$ cat src/rtl/smem_mem_write_arbiter_if.sv
`default_nettype none
// ============================================================================
// Module      : smem_mem_write_arbiter_if
// Description : Bus bundle between the SMEM pipeline lanes, the MEM-queue
//               write port and the mem-size report port.
//               master : lane / MEM-queue side (drives lane requests,
//                        observes grants, writes and size reports)
//               slave  : arbiter side (consumes lane requests, drives
//                        lane_ready, the write port and the size report)
//               Lane i occupies bits [i*W +: W] of the packed lane vectors.
// Revision    : 1.0 - initial release
// ============================================================================
interface smem_mem_write_arbiter_if #(
    parameter int NUM_LANES      = 4,
    parameter int READ_NUM_WIDTH = 6,
    parameter int DATA_W         = 256
);
    logic [NUM_LANES-1:0]                lane_valid;
    logic [NUM_LANES-1:0]                lane_done;
    logic [NUM_LANES*READ_NUM_WIDTH-1:0] lane_read_num;
    logic [NUM_LANES*DATA_W-1:0]         lane_data;
    logic [NUM_LANES-1:0]                lane_ready;

    logic                                mem_we_1;
    logic [READ_NUM_WIDTH-1:0]           mem_read_num_1;
    logic [6:0]                          mem_addr_1;
    logic [DATA_W-1:0]                   mem_data_1;

    logic                                mem_size_valid;
    logic [6:0]                          mem_size;
    logic [READ_NUM_WIDTH-1:0]           mem_size_read_num;

    modport master (
        output lane_valid, lane_done, lane_read_num, lane_data,
        input  lane_ready,
        input  mem_we_1, mem_read_num_1, mem_addr_1, mem_data_1,
        input  mem_size_valid, mem_size, mem_size_read_num
    );

    modport slave (
        input  lane_valid, lane_done, lane_read_num, lane_data,
        output lane_ready,
        output mem_we_1, mem_read_num_1, mem_addr_1, mem_data_1,
        output mem_size_valid, mem_size, mem_size_read_num
    );
endinterface
`default_nettype wire

$ cat src/rtl/smem_mem_write_arbiter.sv
`default_nettype none
// ============================================================================
// Module      : smem_mem_write_arbiter
// Description : Round-robin arbiter sharing the single MEM-queue write port
//               and the mem-size report port among NUM_LANES SMEM lanes.
//               Keeps a slot counter per read so lanes never compute MEM
//               queue addresses, reports the final count when a read is
//               closed, and counts closed reads toward batch_size.
// Ports       : clk, reset (sync, active high), stall (blocks grants),
//               batch_size (reads expected), batch_done (sticky),
//               overflow_err (sticky, entry dropped on a full read),
//               bus (slave modport: lane requests, one-hot combinational
//               lane_ready, registered write port and size report).
// Revision    : 1.0 - initial release
// ============================================================================
module smem_mem_write_arbiter #(
    parameter int NUM_LANES      = 4,
    parameter int READ_NUM_WIDTH = 6,
    parameter int MAX_READ       = 64,
    parameter int READ_MAX_MEM   = 40,
    parameter int DATA_W         = 256
) (
    input  wire logic                    clk,
    input  wire logic                    reset,
    input  wire logic                    stall,
    input  wire logic [READ_NUM_WIDTH:0] batch_size,
    output logic                         batch_done,
    output logic                         overflow_err,
    smem_mem_write_arbiter_if.slave      bus
);
    localparam int c_lane_w = (NUM_LANES > 1) ? $clog2(NUM_LANES) : 1;
    localparam logic [6:0] c_max_mem = 7'(READ_MAX_MEM);
    localparam logic [READ_NUM_WIDTH:0] c_done_sat = '1;

    logic [c_lane_w-1:0]       rr_ptr_q, rr_ptr_d;
    logic [6:0]                slot_cnt_q [MAX_READ];
    logic [6:0]                slot_cnt_d [MAX_READ];
    logic [READ_NUM_WIDTH:0]   done_cnt_q, done_cnt_d;
    logic                      batch_done_q, batch_done_d;
    logic                      overflow_q, overflow_d;
    logic                      mem_we_q, mem_we_d;
    logic [READ_NUM_WIDTH-1:0] mem_read_num_q, mem_read_num_d;
    logic [6:0]                mem_addr_q, mem_addr_d;
    logic [DATA_W-1:0]         mem_data_q, mem_data_d;
    logic                      size_valid_q, size_valid_d;
    logic [6:0]                size_q, size_d;
    logic [READ_NUM_WIDTH-1:0] size_rn_q, size_rn_d;

    logic                      w_found;
    logic [c_lane_w-1:0]       w_gnt_idx;
    logic                      w_hs;
    logic                      w_sel_done;
    logic [READ_NUM_WIDTH-1:0] w_sel_rn;
    logic [DATA_W-1:0]         w_sel_data;
    logic [6:0]                w_cnt;

    // First requesting lane at or after rr_ptr, wrapping modulo NUM_LANES.
    always_comb begin
        w_found   = 1'b0;
        w_gnt_idx = '0;
        for (int k = 0; k < NUM_LANES; k++) begin
            if (!w_found &&
                bus.lane_valid[c_lane_w'((int'(rr_ptr_q) + k) % NUM_LANES)]) begin
                w_found   = 1'b1;
                w_gnt_idx = c_lane_w'((int'(rr_ptr_q) + k) % NUM_LANES);
            end
        end
    end

    // A grant is itself the handshake: only a valid lane can be granted.
    assign w_hs           = w_found & ~stall & ~reset;
    assign bus.lane_ready = w_hs ? (NUM_LANES'(1) << w_gnt_idx) : '0;

    assign w_sel_done = bus.lane_done[w_gnt_idx];
    assign w_sel_rn   = bus.lane_read_num[w_gnt_idx*READ_NUM_WIDTH +: READ_NUM_WIDTH];
    assign w_sel_data = bus.lane_data[w_gnt_idx*DATA_W +: DATA_W];
    assign w_cnt      = slot_cnt_q[w_sel_rn];

    always_comb begin
        rr_ptr_d       = rr_ptr_q;
        slot_cnt_d     = slot_cnt_q;
        done_cnt_d     = done_cnt_q;
        overflow_d     = overflow_q;
        mem_we_d       = 1'b0;
        mem_read_num_d = mem_read_num_q;
        mem_addr_d     = mem_addr_q;
        mem_data_d     = mem_data_q;
        size_valid_d   = 1'b0;
        size_d         = size_q;
        size_rn_d      = size_rn_q;
        // Compares the registered count, so the flag rises one cycle after
        // the count reaches batch_size.
        batch_done_d   = batch_done_q |
                         ((done_cnt_q == batch_size) && (batch_size != '0));

        if (w_hs) begin
            rr_ptr_d = (w_gnt_idx == c_lane_w'(NUM_LANES - 1)) ? '0
                                                               : w_gnt_idx + 1'b1;
            if (w_sel_done) begin
                size_valid_d         = 1'b1;
                size_d               = w_cnt;
                size_rn_d            = w_sel_rn;
                slot_cnt_d[w_sel_rn] = '0;
                if (done_cnt_q != c_done_sat) begin
                    done_cnt_d = done_cnt_q + 1'b1;
                end
            end else if (w_cnt < c_max_mem) begin
                mem_we_d             = 1'b1;
                mem_addr_d           = w_cnt;
                mem_read_num_d       = w_sel_rn;
                mem_data_d           = w_sel_data;
                slot_cnt_d[w_sel_rn] = w_cnt + 1'b1;
            end else begin
                // Read already full: drop the entry, keep the count at max.
                overflow_d = 1'b1;
            end
        end
    end

    always_ff @(posedge clk) begin
        if (reset) begin
            rr_ptr_q       <= '0;
            done_cnt_q     <= '0;
            batch_done_q   <= 1'b0;
            overflow_q     <= 1'b0;
            mem_we_q       <= 1'b0;
            mem_read_num_q <= '0;
            mem_addr_q     <= '0;
            mem_data_q     <= '0;
            size_valid_q   <= 1'b0;
            size_q         <= '0;
            size_rn_q      <= '0;
            for (int i = 0; i < MAX_READ; i++) begin
                slot_cnt_q[i] <= '0;
            end
        end else begin
            rr_ptr_q       <= rr_ptr_d;
            done_cnt_q     <= done_cnt_d;
            batch_done_q   <= batch_done_d;
            overflow_q     <= overflow_d;
            mem_we_q       <= mem_we_d;
            mem_read_num_q <= mem_read_num_d;
            mem_addr_q     <= mem_addr_d;
            mem_data_q     <= mem_data_d;
            size_valid_q   <= size_valid_d;
            size_q         <= size_d;
            size_rn_q      <= size_rn_d;
            slot_cnt_q     <= slot_cnt_d;
        end
    end

    assign bus.mem_we_1          = mem_we_q;
    assign bus.mem_read_num_1    = mem_read_num_q;
    assign bus.mem_addr_1        = mem_addr_q;
    assign bus.mem_data_1        = mem_data_q;
    assign bus.mem_size_valid    = size_valid_q;
    assign bus.mem_size          = size_q;
    assign bus.mem_size_read_num = size_rn_q;
    assign batch_done            = batch_done_q;
    assign overflow_err          = overflow_q;
endmodule
`default_nettype wire

$ cat src/flat_wrapper.sv
// flat-port wrapper written by rule: the top's interface ports become plain ports
module smem_mem_write_arbiter_flat 
#(
    parameter int NUM_LANES      = 4,
    parameter int READ_NUM_WIDTH = 6,
    parameter int MAX_READ       = 64,
    parameter int READ_MAX_MEM   = 40,
    parameter int DATA_W         = 256
)
  (clk, reset, stall, batch_size, batch_done, overflow_err, bus_lane_valid, bus_lane_done, bus_lane_read_num, bus_lane_data, bus_lane_ready, bus_mem_we_1, bus_mem_read_num_1, bus_mem_addr_1, bus_mem_data_1, bus_mem_size_valid, bus_mem_size, bus_mem_size_read_num);
  smem_mem_write_arbiter_if #(.NUM_LANES(NUM_LANES), .READ_NUM_WIDTH(READ_NUM_WIDTH), .DATA_W(DATA_W)) bus_i ();
  input  wire logic clk;
  input  wire logic reset;
  input  wire logic stall;
  input  wire logic [READ_NUM_WIDTH:0] batch_size;
  output logic batch_done;
  output logic overflow_err;
  input wire logic [$bits(bus_i.lane_valid)-1:0] bus_lane_valid;
  input wire logic [$bits(bus_i.lane_done)-1:0] bus_lane_done;
  input wire logic [$bits(bus_i.lane_read_num)-1:0] bus_lane_read_num;
  input wire logic [$bits(bus_i.lane_data)-1:0] bus_lane_data;
  output wire logic [$bits(bus_i.lane_ready)-1:0] bus_lane_ready;
  output wire logic [$bits(bus_i.mem_we_1)-1:0] bus_mem_we_1;
  output wire logic [$bits(bus_i.mem_read_num_1)-1:0] bus_mem_read_num_1;
  output wire logic [$bits(bus_i.mem_addr_1)-1:0] bus_mem_addr_1;
  output wire logic [$bits(bus_i.mem_data_1)-1:0] bus_mem_data_1;
  output wire logic [$bits(bus_i.mem_size_valid)-1:0] bus_mem_size_valid;
  output wire logic [$bits(bus_i.mem_size)-1:0] bus_mem_size;
  output wire logic [$bits(bus_i.mem_size_read_num)-1:0] bus_mem_size_read_num;
  assign bus_i.lane_valid = bus_lane_valid;
  assign bus_i.lane_done = bus_lane_done;
  assign bus_i.lane_read_num = bus_lane_read_num;
  assign bus_i.lane_data = bus_lane_data;
  assign bus_lane_ready = bus_i.lane_ready;
  assign bus_mem_we_1 = bus_i.mem_we_1;
  assign bus_mem_read_num_1 = bus_i.mem_read_num_1;
  assign bus_mem_addr_1 = bus_i.mem_addr_1;
  assign bus_mem_data_1 = bus_i.mem_data_1;
  assign bus_mem_size_valid = bus_i.mem_size_valid;
  assign bus_mem_size = bus_i.mem_size;
  assign bus_mem_size_read_num = bus_i.mem_size_read_num;
  smem_mem_write_arbiter #(.NUM_LANES(NUM_LANES), .READ_NUM_WIDTH(READ_NUM_WIDTH), .MAX_READ(MAX_READ), .READ_MAX_MEM(READ_MAX_MEM), .DATA_W(DATA_W)) u_core (.clk(clk), .reset(reset), .stall(stall), .batch_size(batch_size), .batch_done(batch_done), .overflow_err(overflow_err), .bus(bus_i));
endmodule
$ cat config.mk
export PLATFORM = ihp-sg13g2
export DESIGN_NAME = smem_mem_write_arbiter_flat
export DESIGN_NICKNAME = d
export VERILOG_FILES = /design/src/rtl/smem_mem_write_arbiter_if.sv /design/src/rtl/smem_mem_write_arbiter.sv /design/src/flat_wrapper.sv
export SDC_FILE = /design/constraint.sdc
export NUM_CORES = 2
export LEC_CHECK = 0
export BUFFER_PORTS_ARGS = -buffer_cell sg13g2_buf_2
export CORE_AREA = 22 22 437 440
export DETAILED_ROUTE_END_ITERATION = 16
export DIE_AREA = 0 0 459 462
export PLACE_DENSITY = 0.73
export SLEW_MARGIN = 15
export SYNTH_ARGS = -nofsm -noshare
export SYNTH_HDL_FRONTEND = slang
export SYNTH_SLANG_ARGS = --single-unit
$ cat constraint.sdc
create_clock -name clk -period 4.2 [get_ports clk]
set_input_delay 0.63 -clock clk [delete_from_list [all_inputs] [get_ports clk]]
set_output_delay 0.63 -clock clk [all_outputs]
set_load 0.01 [all_outputs]
# --- Word level (Yosys, flattened, before mapping) ---
# Index checks and enable logic that the tools add are counted.
word_totals:
  register_bits: 743
  in_bits: 1066
  out_inout_bits: 290
  elab_cells: 158
classes:
  add_sub_neg: 6
  mul: 1
  n_lt_le_gt_ge: 8
  eq_ne: 3
  shift: 3
  mux: 34
  bitwise_logic: 11
  reduce_logical: 17
ops:
  columns: ["operator", "n"]
  rows:
  - ["$shiftx 1024x11->256", 1]
  - ["$mux 448", 2]
  - ["$and 448x448->448", 1]
  - ["$bwmux 448", 1]
  - ["$not 448->448", 1]
  - ["$bmux 7 s6", 1]
  - ["$demux 7 s6", 1]
  - ["$shiftx 24x6->6", 1]
  - ["$mux 7", 3]
  - ["$lt 2x4->1 const B", 4]
  - ["$mux 1", 15]
  - ["$add 7x1->7 const B", 2]
  - ["$bmux 1 s2", 5]
  - ["$mux 2", 5]
  - ["$reduce_and 3->1", 3]
  - ["$eq 7x7->1", 1]
  - ["$ge 7x7->1 const B", 1]
  - ["$lt 7x1->1 const B", 1]
  - ["$lt 7x6->1 const B", 1]
  - ["$ne 7x7->1 const B", 1]
  - ["$not 6->7", 1]
  - ["$reduce_bool 7->1", 1]
  - ["$logic_and 1x1->1", 5]
  - ["$not 1->1", 5]
  - ["other kinds (14)", 20]

# --- Logic depth before layout (Yosys ltp) ---
depth:
  ltp_word: 23
  mapped_depth: 26
  depth_no_buf: 14

# --- Worst setup path before layout ---
# Ideal clock, no wire load.
synth_path:
  path_type: "input -> register"
  start: "input bus_lane_valid[1]"
  end: "register u_core.slot_cnt_q[36] (netlist name)"
  setup_time_ns: 0.119
  arrival_time_ns: 3.078
  required_ns: 4.081
  slack_ns: 1.003
  path_stages: 22
  n_path_buf: 9
  path_cell_list: "buf_8 > nand2b_2 > a221oi_1 > or2_2 > buf_16 > mux4_1 > buf_8 > buf_16 > mux2_1 > a221oi_1 > o21ai_1 > a221oi_1 > and4_1 > buf_8 > a221oi_1 > buf_8 > buf_8 > or4_1 > buf_4 > and2_1 > buf_2 > a21o_1"
synth_between:
  elab_chain_cells: 23
  word_cells_on_any_way: 50
  cone_classes: "add/sub (1); mul (1); order compare (3); shift (1); mux (30); bitwise (5); reduce/logical (9)"
synth_rtl:
  columns: ["item", "line_no", "rtl"]
  rows:
  - ["start, declared", "flat_wrapper.sv:18", "input wire logic [$bits(bus_i.lane_valid)-1:0] bus_lane_valid;"]
  - ["$bmux 1 s2", "smem_mem_write_arbiter.sv:63", "bus.lane_valid[c_lane_w'((int'(rr_ptr_q) + k) % NUM_LANES)]) begin"]
  - ["$mux 1 (not written as such) (2 in series)", "smem_mem_write_arbiter.sv:63", null]
  - ["$mux 1", "smem_mem_write_arbiter.sv:62", "if (!w_found &&"]
  - ["$logic_not 1->1", "smem_mem_write_arbiter.sv:62", null]
  - ["$logic_and 1x1->1", "smem_mem_write_arbiter.sv:62", null]
  - ["$mux 1", "smem_mem_write_arbiter.sv:62", null]
  - ["$logic_not 1->1", "smem_mem_write_arbiter.sv:62", null]
  - ["$logic_and 1x1->1", "smem_mem_write_arbiter.sv:62", null]
  - ["(+6 left out)", null, null]
  - ["$not 6->7 (not written as such)", "smem_mem_write_arbiter.sv:77, smem_mem_write_arbiter.sv:103, smem_mem_write_arbiter.sv:112", null]
  - ["$bmux 7 s6 (tied with other cells)", "smem_mem_write_arbiter.sv:77", "assign w_cnt = slot_cnt_q[w_sel_rn];"]
  - ["$mux 7 (not written as such) / $logic_and 1x1->1 (equally long branches)", "smem_mem_write_arbiter.sv:77, smem_mem_write_arbiter.sv:103, smem_mem_write_arbiter.sv:112", null]
  - ["$mux 7, on equally long branches", "smem_mem_write_arbiter.sv:77, smem_mem_write_arbiter.sv:103, smem_mem_write_arbiter.sv:112", null]
  - ["$add 7x1->7 / $demux 7 s6 (equally long branches)", "smem_mem_write_arbiter.sv:112, smem_mem_write_arbiter.sv:103", null]
  - ["$bwmux 448 / $not 448->448 (equally long branches)", null, null]
  - ["$mux 448 / $and 448x448->448 (equally long branches)", null, null]
  - ["$mux 448", "smem_mem_write_arbiter.sv:99", "if (w_sel_done) begin"]
  - ["end signal, assigned", "smem_mem_write_arbiter.sv:148", "slot_cnt_q <= slot_cnt_d;"]
  - ["end, declared", "smem_mem_write_arbiter.sv:36", "logic [6:0] slot_cnt_q [MAX_READ];"]
# Several ways; a longest one is shown, not always the timed one. The select of a mux whose other input is x is not followed.
# A chain may end at the register's enable or synchronous reset.

# --- Final worst setup path ---
layout_path:
  start: "input bus_lane_valid[0]"
  end: "register u_core.mem_data_q[76], in the netlist u_core.bus.mem_data_1[76]"
layout_between:
  elab_chain_cells: 21
  word_cells_on_any_way: 40
  cone_classes: "mul (1); order compare (1); shift (2); mux (25); bitwise (4); reduce/logical (7)"
layout_rtl:
  columns: ["item", "line_no", "rtl"]
  rows:
  - ["$bmux 1 s2", "smem_mem_write_arbiter.sv:63", null]
  - ["$mux 1 (not written as such) (2 in series)", "smem_mem_write_arbiter.sv:63", null]
  - ["$mux 1", "smem_mem_write_arbiter.sv:62", null]
  - ["$logic_not 1->1", "smem_mem_write_arbiter.sv:62", null]
  - ["$logic_and 1x1->1", "smem_mem_write_arbiter.sv:62", null]
  - ["$mux 1", "smem_mem_write_arbiter.sv:62", null]
  - ["$logic_not 1->1", "smem_mem_write_arbiter.sv:62", null]
  - ["$logic_and 1x1->1", "smem_mem_write_arbiter.sv:62", null]
  - ["(+3 left out)", null, null]
  - ["$mux 2", "smem_mem_write_arbiter.sv:62", null]
  - ["$mul 2x2->4", "smem_mem_write_arbiter.sv:75", "assign w_sel_rn = bus.lane_read_num[w_gnt_idx*READ_NUM_WIDTH +: READ_NUM_WIDTH];"]
  - ["$shiftx 24x6->6", "smem_mem_write_arbiter.sv:75", null]
  - ["$not 6->7 (not written as such)", "smem_mem_write_arbiter.sv:77", null]
  - ["$bmux 7 s6", "smem_mem_write_arbiter.sv:77", null]
  - ["$mux 7 (not written as such) (2 in series)", "smem_mem_write_arbiter.sv:77", null]
  - ["$lt 7x6->1", "smem_mem_write_arbiter.sv:107", "end else if (w_cnt < c_max_mem) begin"]
  - ["$reduce_and 3->1 (no source line)", null, null]
  - ["end signal, assigned", "smem_mem_write_arbiter.sv:144", "mem_data_q <= mem_data_d;"]
  - ["end, declared", "smem_mem_write_arbiter.sv:44", "logic [DATA_W-1:0] mem_data_q, mem_data_d;"]
# Several ways; a longest one is shown, not always the timed one. The select of a mux whose other input is x is not followed.

==> impl_summary.txt <==
----------------------------------------------------
[Timing]
  Normalized max-slew margin ... 75.7%
  Finish-stage setup viols ... 0
  Pins Over Slew Limit ... 0
  Final hold violation count ... 0
  Minimum setup slack in the final design ... around 150 ps
  Setup skew after layout ... 56.2 ps
  Final worst path period share ... 96.5%
  Final hold slack ... about 270 ps
  Actual transition at the worst max-transition pin ... 610 ps
  Clock period minus worst slack ... 4050 ps
  Max Clock Freq ... 247 MHz
  Number of max-fanout violations in the final report ... 1
  RSZ-0062 raised after global routing ... false

[Pwr]
  Leakage power figure ... ~5000 nW
  Largest vdd supply drop ... 7.21 mV
  PwrDens ... between 150 and 200 nW/um2
  Final Total Pwr ... ~20 mW

[Global routing]
  Vias in the first global route ... approximately 44000
  Total congestion overflow ... 0
  Global routing Metal2 resource utilization ... 38.6%
  Pin count of the biggest net entering global routing ... 17
  Top Usage Layer GRT ... Metal2
  Routing usage on Metal4 ... approximately 4.2%
  Metal3 demand-to-capacity share in global routing ... between 30% and 40%
  Global Route Usage Sum ... between 20% and 30%
  Global-route wire length before repair ... between 400000 and 500000 um
  Initial antenna violation count ... 23

[Detailed routing]
  Final routed wire length divided by cell count ... roughly 52 um
  Number of vias in the routed layout ... between 40000 and 50000
  Total wire length ... around 350000 um
  Average via count per standard cell ... approximately 6.6
  Number of nets with antenna violations after detailed routing ... 0
  First DRT Iteration DRCs ... around 3800
  DRC viols ... 0
  DR pass1 iterations ... 5

[Finish]
  Final-stage net count ... 7723
  Finished layout cell area ... 104000 um2
  Area used by multi-input combinational logic ... 36700 um2
  Final Core Density ... 60.3%
  Share of final-layout standard cells stronger than drive strength 1 ... between 20 and 30%
  Area overhead of the layout relative to synthesis ... 28.8%
  Filler Cells Inserted ... a little under 9000
  Sequential cell area ... 36400 um2

[Synthesis]
  Share of the synthesized netlist area taken by xor and xnor gates ... less than 1%
  Multiplexer fraction of the synthesized cell area ... 17.2%
  Most area-consuming cells after synthesis ... dfrbpq_1 (45%), mux4_1 (15%), nand2_1 (5.5%)
  Synthesized cell area ... 80800 um2
  Dominant combinational cell family by area after synthesis ... multiplexers
  Predominant post-synthesis flop cell ... dfrbpq_1
  Biggest area consumer among synthesized cells ... dfrbpq_1
  Count of warnings emitted by yosys ... 1
  Sequential area share after synthesis ... a little under half
  Post-synthesis area per instance ... between 15 and 20 um2
  Post-synthesis cell count ... about 4200
  Flop and latch count out of synthesis ... approximately 740
  Compound-cell area share of the yosys netlist ... 12.3%
  Top-area cell type share of the netlist area ... 45.1%
  Number of library cell types mapped by synthesis ... ~40
  Most numerous cell in the Yosys netlist ... dfrbpq_1
  Most common library cells after synthesis ... dfrbpq_1 (743), nand2_1 (615), a21oi_1 (407)
  Post-synthesis simple-gate area fraction ... between 10% and 20%

[Clocking]
  Clock tree from TritonCTS ... built
  Number of H-tree levels ... 4
  Cts hold-fix bufs ... 0
  Cts bufs inserted ... 110
  Clock latency on the worst-skew pair ... 390 ps
  Post-CTS clock slew at the launch and capture registers of the worst setup and hold paths ... ~20 ps
  Clock Sinks ... around 740
  Maximum clock path buffer count ... 3
  Root Buffer ... buf_16

[Floorplanning]
  Die X ... roughly 460 um
  Die area ... between 200000 and 250000 um2
  Number of top-level pins ... ~1400
  Number of cell rows ... between 100 and 150
  Core box area ... between 150000 and 200000 um2
  Initial Util ... a little under half
  Tap cell count ... 0
  Height of the die ... 462 um

[Run status]
  Status ... finished, violations left
  Violations in the final reports ... fanout limit

[Critical path]
  Worst setup path class ... input port to flip-flop
  Data arrival at the endpoint of the critical path ... 4300 ps
  Element type at the critical path end ... flip-flop
  Crit-path max FO ... 8
  Critical path required time ... roughly 4500 ps
  Kind of start point of the critical path ... input port

[Placement]
  Post-place instance area ... just under 100000 um2
  Number of I/O port buffers ... roughly 1400
  Half-perimeter wire length after placement ... 302000 um
  Gp weighted congestion ... 0.804
  Minimum setup slack after placement ... -377 ps

[Run]
  Reported max-cap violation count ... 0

[Hold path]
  Class of the worst hold path ... flip-flop to flip-flop

----------------------------------------------------
==> metrics by stage <==
stage,TNS [ps],instances
floorplan,0,4908
global placement,-23450,6537
detailed placement,-69640,6540
CTS,0,6654
global route,0,6672
finish,0,6672
==> report_power, final <==
group / internal (mW) / switching (mW)
Sequential: 9.87 / 0.120
Combinational: 1.66 / 2.10
Clock: 3.91 / 2.19
==> flip-flops by register name (all words and copies together) (netlist names) <==
register,flops
u_core.batch_done,1
u_core.bus.mem_addr_1,7
u_core.bus.mem_data_1,256
u_core.bus.mem_read_num_1,6
u_core.bus.mem_size,7
u_core.bus.mem_size_read_num,6
u_core.bus.mem_size_valid,1
u_core.bus.mem_we_1,1
u_core.done_cnt_q,7
u_core.overflow_err,1
u_core.rr_ptr_q,2
u_core.slot_cnt_q,448
==> what timing repair did <==
item,CTS,global route
setup buffers,0,5
endpoints found under the setup margin,0,308
gates resized for setup,0,4
==> final timing paths <==
path | slack (ps) | cells after the start | to | start
hold reg to reg | 270 | 1 | u_core.slot_cnt_q[230]$_SDFFE_PP0P_ | u_core.slot_cnt_q[230]$_SDFFE_PP0P_
setup / recovery | 150 | 25 | u_core.bus.mem_data_1[76]$_SDFFE_PP0P_ | bus_lane_valid[0]
hold / removal | 270 | 1 | u_core.slot_cnt_q[230]$_SDFFE_PP0P_ | u_core.slot_cnt_q[230]$_SDFFE_PP0P_
setup reg to reg | 270 | 22 | u_core.bus.mem_data_1[76]$_SDFFE_PP0P_ | u_core.rr_ptr_q[0]$_SDFFE_PP0P_
==> worst max-delay path, stage by stage <==
cell,delay [ps]
buf_2,70
buf_1,70
a21oi_1,80
o21ai_1,70
a22oi_1,180
buf_2,190
mux4_1,220
buf_8,120
buf_1,230
nor2_1,150
buf_1,220
a221oi_1,190
o21ai_1,110
a22oi_1,270
and4_1,240
a21o_1,110
nand3_1,160
buf_4,150
inv_4,120
buf_8,130
buf_8,70
buf_1,140
buf_4,150
nand2_1,120
a21oi_1,90
==> placed cells by master, fill, tap and decap left out, types with 11 or more instances in the layout <==
master	netlist	final
and3_1	11	11
nand3_1	185	185
nor2_1	86	85
dfrbpq_1	743	743
a21oi_2	17	17
mux2_1	110	110
buf_2	108	1499
buf_4	110	65
nor3_1	145	145
tiehi	1	743
nand3b_1	22	22
and2_1	115	115
or4_1	33	33
buf_1	188	540
nor2b_1	49	49
nand2_1	615	614
a21o_1	193	193
and4_1	11	11
nand2b_1	69	69
mux4_1	313	313
o21ai_1	250	250
a221oi_1	49	49
inv_1	46	47
a22oi_1	50	50
nor3_2	58	58
buf_16	21	115
buf_8	105	63
nand4_1	16	16
antennanp	0	13
a21oi_1	407	407
==> cells by family after synthesis <==
family	after synthesis
AOI/OAI and AO/OA	966
DFF	743
and+or+nand+nor	1441
buffers and inverters	579
muxes	423
other	1
xor gates and xnor gates	13
==> layer usage <==
| layer | vias to the layer above | routed length [um] |
|---|---|---|
| Metal1 | 20100 | - |
| Metal5 | - | 11500 |
| Metal3 | 2647 | 171000 |
| Metal4 | 237 | 30800 |
| Metal2 | 21100 | 134000 |
==> cell type report <==
type,count,share of cell area [%]
inverters,47,0.251
repair buffers,2169,19.3
multi-input cells,2843,35.3
clock inverters,1,0.00523
tie cells,743,5.18
flip-flops and latches,743,35.0
clock buffers,113,4.93
diodes,13,0.0680
(Power assumes the default switching activity.)
